## config.mk

```make
export PLATFORM = ihp-sg13g2
export DESIGN_NAME = multicycle_control_unit
export DESIGN_NICKNAME = d
export VERILOG_FILES = /design/src/rtl/multicycle_control_unit.sv
export SDC_FILE = /design/constraint.sdc
export NUM_CORES = 1
export LEC_CHECK = 0
export ABC_AREA = 1
export BUFFER_PORTS_ARGS = -buffer_cell sg13g2_buf_2
export CAP_MARGIN = 0
export CORE_UTILIZATION = 42
export CTS_CLUSTER_DIAMETER = 40
export DETAILED_ROUTE_END_ITERATION = 10
export GPL_ROUTABILITY_DRIVEN = 0
export GPL_TIMING_DRIVEN = 0
export HOLD_SLACK_MARGIN = 0.12
export SLEW_MARGIN = 30
export SYNTH_ARGS = -nofsm -noshare
export SYNTH_HDL_FRONTEND = slang
export SYNTH_SLANG_ARGS = --single-unit
```

## constraint.sdc

```tcl
create_clock -name CLK -period 1.8 [get_ports CLK]
set_input_delay 0.09 -clock CLK [delete_from_list [all_inputs] [get_ports CLK]]
set_output_delay 0.09 -clock CLK [all_outputs]
set_load 0.01 [all_outputs]
```

## src/rtl/multicycle_control_unit.sv

```systemverilog
// multicycle_control_unit: multi-cycle RISC-V control FSM sequencing fetch/decode/exec/mem/wb
// with MemReady wait handling, timeout trap and a retired-instruction counter.
module multicycle_control_unit #(
  parameter int ALU_W    = 3,
  parameter int WAIT_MAX = 15,
  parameter int CNT_W    = 16
) (
  input  logic             CLK,
  input  logic             Reset,
  input  logic [6:0]       Opcode,
  input  logic [2:0]       Funct_Tres,
  input  logic [6:0]       Funct_Siete,
  input  logic             MemReady,
  output logic             PCWrite,
  output logic             IRWrite,
  output logic             MemRead,
  output logic             RegWrite,
  output logic             MemWrite,
  output logic             WDSrc,
  output logic             ImmReg,
  output logic             ALUSrc,
  output logic             MemToReg,
  output logic [ALU_W-1:0] ALUControl,
  output logic             InstrDone,
  output logic             Fault,
  output logic [1:0]       FaultCode,
  output logic [CNT_W-1:0] Retired
);
  typedef enum logic [2:0] {FETCH, DECODE, EXEC, MEM, WB, TRAP} state_t;
  localparam logic [6:0] OP_R = 7'b0110011, OP_I = 7'b0010011, OP_LW = 7'b0000011,
                         OP_SW = 7'b0100011, OP_LUI = 7'b0110111;
  state_t state_q, state_d;
  logic [6:0] op_q, op_d, f7_q, f7_d;
  logic [2:0] f3_q, f3_d, alu3;
  logic [7:0] wait_q, wait_d;
  logic [1:0] fc_q, fc_d;
  logic [CNT_W-1:0] ret_q, ret_d;
  logic is_r, is_i, is_lw, is_sw, is_lui, live, dp, timeout, in_alu, f3_ok;
  assign is_r    = op_q == OP_R;
  assign is_i    = op_q == OP_I;
  assign is_lw   = op_q == OP_LW;
  assign is_sw   = op_q == OP_SW;
  assign is_lui  = op_q == OP_LUI;
  assign in_alu  = Opcode == OP_R || Opcode == OP_I;
  assign f3_ok   = Funct_Tres inside {3'b000, 3'b111, 3'b100, 3'b001};
  assign timeout = wait_q == 8'(WAIT_MAX);
  // Only R and I-ALU use the funct3 map; loads/stores/LUI compute with ADD.
  assign alu3 = !(is_r || is_i) ? 3'd0 :
                f3_q == 3'b000  ? {2'b00, is_r && f7_q == 7'b0100000} :
                f3_q == 3'b111  ? 3'd2 :
                f3_q == 3'b100  ? 3'd3 : 3'd4;
  always_comb begin
    state_d = state_q;
    op_d    = op_q;
    f3_d    = f3_q;
    f7_d    = f7_q;
    fc_d    = fc_q;
    ret_d   = InstrDone ? ret_q + 1'b1 : ret_q;
    case (state_q)
      FETCH: begin
        if (MemReady) state_d = DECODE;
        else if (timeout) begin
          state_d = TRAP;
          fc_d    = 2'b10;
        end
      end
      DECODE: begin
        op_d = Opcode;
        f3_d = Funct_Tres;
        f7_d = Funct_Siete;
        if (Opcode == OP_LW || Opcode == OP_SW || (in_alu && f3_ok)) state_d = EXEC;
        else if (Opcode == OP_LUI) state_d = WB;
        else begin
          state_d = TRAP;
          fc_d    = 2'b01;
        end
      end
      EXEC: state_d = (is_lw || is_sw) ? MEM : WB;
      MEM: begin
        if (MemReady) state_d = is_sw ? FETCH : WB;
        else if (timeout) begin
          state_d = TRAP;
          fc_d    = 2'b11;
        end
      end
      WB: state_d = FETCH;
      default: ;
    endcase
    wait_d = (state_d != state_q) ? 8'd0 : wait_q + 8'd1;
  end
  always_ff @(posedge CLK) begin
    op_q <= op_d;
    f3_q <= f3_d;
    f7_q <= f7_d;
    if (Reset) begin
      state_q <= FETCH;
      wait_q  <= '0;
      fc_q    <= '0;
      ret_q   <= '0;
    end else begin
      state_q <= state_d;
      wait_q  <= wait_d;
      fc_q    <= fc_d;
      ret_q   <= ret_d;
    end
  end
  // Reset forces every output low combinationally so a pending store is dropped at once.
  assign live       = !Reset;
  assign dp         = live && state_q inside {EXEC, MEM, WB};
  assign PCWrite    = live && state_q == FETCH && MemReady;
  assign IRWrite    = PCWrite;
  assign MemRead    = live && (state_q == FETCH || (state_q == MEM && is_lw));
  assign MemWrite   = live && state_q == MEM && is_sw;
  assign RegWrite   = live && state_q == WB;
  assign ALUControl = dp ? ALU_W'(alu3) : '0;
  assign ALUSrc     = dp && is_r;
  assign ImmReg     = dp && is_sw;
  assign WDSrc      = dp && !is_lui;
  assign MemToReg   = dp && is_lw;
  assign InstrDone  = live && (state_q == WB || (state_q == MEM && is_sw && MemReady));
  assign Fault      = live && state_q == TRAP;
  assign FaultCode  = live ? fc_q : 2'b00;
  assign Retired    = live ? ret_q : '0;
endmodule

```

==> impl_metrics.env <==
export IMPL_antenna_found_initial=0
export IMPL_antennaDiodeCount=0
export IMPL_synth_seq_area_share=0.4759
export IMPL_worstSetupPathType="flip-flop to flip-flop"
export IMPL_synth_top_area_cell="dfrbpq_1"
export IMPL_path_clk_slew_ns=0.05
export IMPL_yosys_most_used_dff="dfrbpq_1"
export IMPL_drc=0
export IMPL_synth_xor_xnor_area_share=0.04291
export IMPL_clock_latency_ns=0.23
export IMPL_min_period_over_period=0.8763
export IMPL_wl_per_cell_um=19.34
export IMPL_antenna_left=0
export IMPL_grt_pass1_wl_um=14300
export IMPL_core_um2=10780
export IMPL_worst_ep_required_time_ns=1.89
export IMPL_drive_above_1_share=0.1934
export IMPL_grt_ovfl_total=0
export IMPL_dp_hpwl_um=6981
export IMPL_synth_cell_type_count=32
export IMPL_cts_sinks=46
export IMPL_fin_nets=475
export IMPL_ctsResizeCount=0
export IMPL_holdPathEnd="state_q[0]"
export IMPL_cp_end_kind="flip-flop"
export IMPL_drv_fanout=0
export IMPL_synth_area_leaders="dfrbpq_1, nand2_1, nor2_1, nor3_1, inv_1"
export IMPL_fin_worst_skew_ns=0.005139
export IMPL_grt_total_usage=0.06425
export IMPL_vias=2275
export IMPL_synthDominantCellAreaShare=0.4759
export IMPL_finalSetupTns_ns=0
export IMPL_synth_compound_area_share=0.05287
export IMPL_h_tree_depth=3
export IMPL_power_mw=2.719
export IMPL_start_kind="flip-flop"
export IMPL_die_y_um=141.2
export IMPL_grt_max_degree=9
export IMPL_max_slew_worst_pin_slew_ns=0.2307
export IMPL_slew_viol_final=0
export IMPL_p_leak_nw=319.1
export IMPL_drt_pass1_iter_count=4
export IMPL_area_growth_pct=27.39
export IMPL_clock_path_buffers=2
export IMPL_drt_wl_total_um=8800
export IMPL_hold_path_class="input port to flip-flop"
export IMPL_setup_viol=0
export IMPL_synth_mux_area_frac=0.03831
export IMPL_hold_viol_final=0
export IMPL_syn_area_um2=4736
export IMPL_final_core_util=0.5598
export IMPL_ios=52
export IMPL_port_buffers=51
export IMPL_yosys_warnings=1
export IMPL_placementRows=27
export IMPL_reg2reg_from="state_q[0]"
export IMPL_die_w_um=141.2
export IMPL_status="complete, no violations"
export IMPL_reg2regPathDepth=10
export IMPL_arrival_ns=1.67
export IMPL_min_period_ns=1.577
export IMPL_cts_tree="done"
export IMPL_vias_per_cell=5.000
export IMPL_placedCellCount=426
export IMPL_max_slew_margin=0.9080
export IMPL_postCtsSetupRepairBufs=0
export IMPL_final_cells=455
export IMPL_max_freq_ghz=0.6339
export IMPL_rsz0062_at_grt="no"
export IMPL_ff2ff_setup_slack_ns=0.22
export IMPL_crit_fanout=8
export IMPL_r2r_end="wait_q[6]"
export IMPL_first_global_vias=2353
export IMPL_start_util=0.4394
export IMPL_taps=0
export IMPL_drv_cap=0
export IMPL_syn_inst=320
export IMPL_synth_comb_area_leader="simple AND/OR/NAND/NOR gates"
export IMPL_drtIter0Drc=131
export IMPL_pwr_density_cell_nw_per_um2=450.8
export IMPL_min_delay_start="MemReady"
export IMPL_ir_drop_v=0.008558
export IMPL_cts_made_buffers=9
export IMPL_synth_seq_cells=46
export IMPL_dieArea_um2=19930
export IMPL_clock_root_buffer="buf_4"
export IMPL_holdPathStages=5
export IMPL_avgSynthCellArea_um2=14.80
export IMPL_yosys_area_share_simple=0.3100
## how the worst max path moves through the flow
stage,depth (start not counted),to,slack [ns],from
after floorplan,11,ret_q[6],0.70,state_q[0]
after global placement,9,wait_q[7],0.46,state_q[0]
after detailed placement,10,wait_q[6],0.22,state_q[0]
after CTS,9,InstrDone,0.20,state_q[1]
after global routing,10,wait_q[0],0.05,state_q[0]
final,10,wait_q[6],0.22,state_q[0]
## final cells by class
cell class,count,area [um^2]
flip-flops and latches,46,2253
clock buffers,9,130.6
fillers,624,4745
clock inverters,2,10.89
repair buffers,79,829.2
multi-input cells,222,2103
plain buffers,12,145.2
inverters,39,226.8
tie cells,46,333.8
## synth_stat cells (3+ instances only)
| library cell | n |
|---|---|
| a21oi_1 | 17 |
| buf_1 | 7 |
| buf_8 | 3 |
| dfrbpq_1 | 46 |
| inv_1 | 35 |
| mux2_1 | 10 |
| nand2_1 | 50 |
| nand2_2 | 5 |
| nand3_1 | 14 |
| nor2_1 | 42 |
| nor2_2 | 10 |
| nor2b_1 | 10 |
| nor3_1 | 24 |
| nor4_1 | 5 |
| o21ai_1 | 8 |
| xnor2_1 | 11 |
| xor2_1 | 3 |
## per-layer routing
metal | GRT usage | wire length (um) | up-vias
Metal5 | 0 | 0 | -
Metal4 | 0.0002341 | 75 | 0
Metal3 | 0.09631 | 3603 | 22
Metal2 | 0.1690 | 5121 | 967
Metal1 | - | - | 1286
## per-stage QoR
stage	hold WS (ns)	instance area, um^2	setup slack [ns]
3_5_place_dp	0.2660	5597	0.2185
2_1_floorplan	0.1894	5062	0.7006
3_3_place_gp	0.2608	5525	0.4645
5_1_grt	0.2410	6033	0.05425
6_report	0.2191	6033	0.2226
4_1_cts	0.2044	6033	0.1980
## kinds of logic (layout without fill, tap and decap cells)
family                    after synthesis  in the layout
xor gates and xnor gates               14             14
muxes                                  10             10
AOI/OAI and AO/OA                      27             27
DFF                                    46             46
buffers and inverters                  51            141
other                                   1             46
and+or+nand+nor                       171            171
## where the power goes
part / switching (mW) / internal, mW / total (mW)
Sequential: 0.0887 / 1.67 / 1.76
Combinational: 0.290 / 0.265 / 0.556
Clock: 0.219 / 0.187 / 0.406
Total: 0.598 / 2.12 / 2.72
## layout by cell type, fill, tap and decap left out, drive strengths merged
| master | n |
|---|---|
| a21o | 1 |
| a21oi | 17 |
| a22oi | 1 |
| and2 | 1 |
| buf | 82 |
| dfrbpq | 46 |
| dlygate4sd3 | 18 |
| inv | 41 |
| mux2 | 10 |
| nand2 | 55 |
| nand2b | 1 |
| nand3 | 14 |
| nand3b | 2 |
| nand4 | 2 |
| nor2 | 52 |
| nor2b | 11 |
| nor3 | 26 |
| nor4 | 6 |
| o21ai | 8 |
| or4 | 1 |
| tiehi | 46 |
| xnor2 | 11 |
| xor2 | 3 |
## state kept, by name, summed over array words and instances, names as in the netlist
name,count
wait_q,8
fc_q,2
f3_q,3
op_q,7
state_q,3
f7_q,7
ret_q,16
## worst max-delay path, stage by stage, from the launching register on
cell	delay [ns]
dfrbpq_1	0.26
inv_4	0.07
nor2_2	0.09
inv_1	0.06
nor2_2	0.06
buf_8	0.09
buf_1	0.21
nand3_1	0.26
nand3_1	0.11
nand2_2	0.13
nor3_1	0.11
## repair_timing
| action | CTS | global route |
|---|---|---|
| endpoints found under the hold margin | 18 | 0 |
| hold buffers | 18 | 0 |
| setup endpoints to repair | 0 | 0 |
No activity file was read; power rests on OpenSTA's default activity.
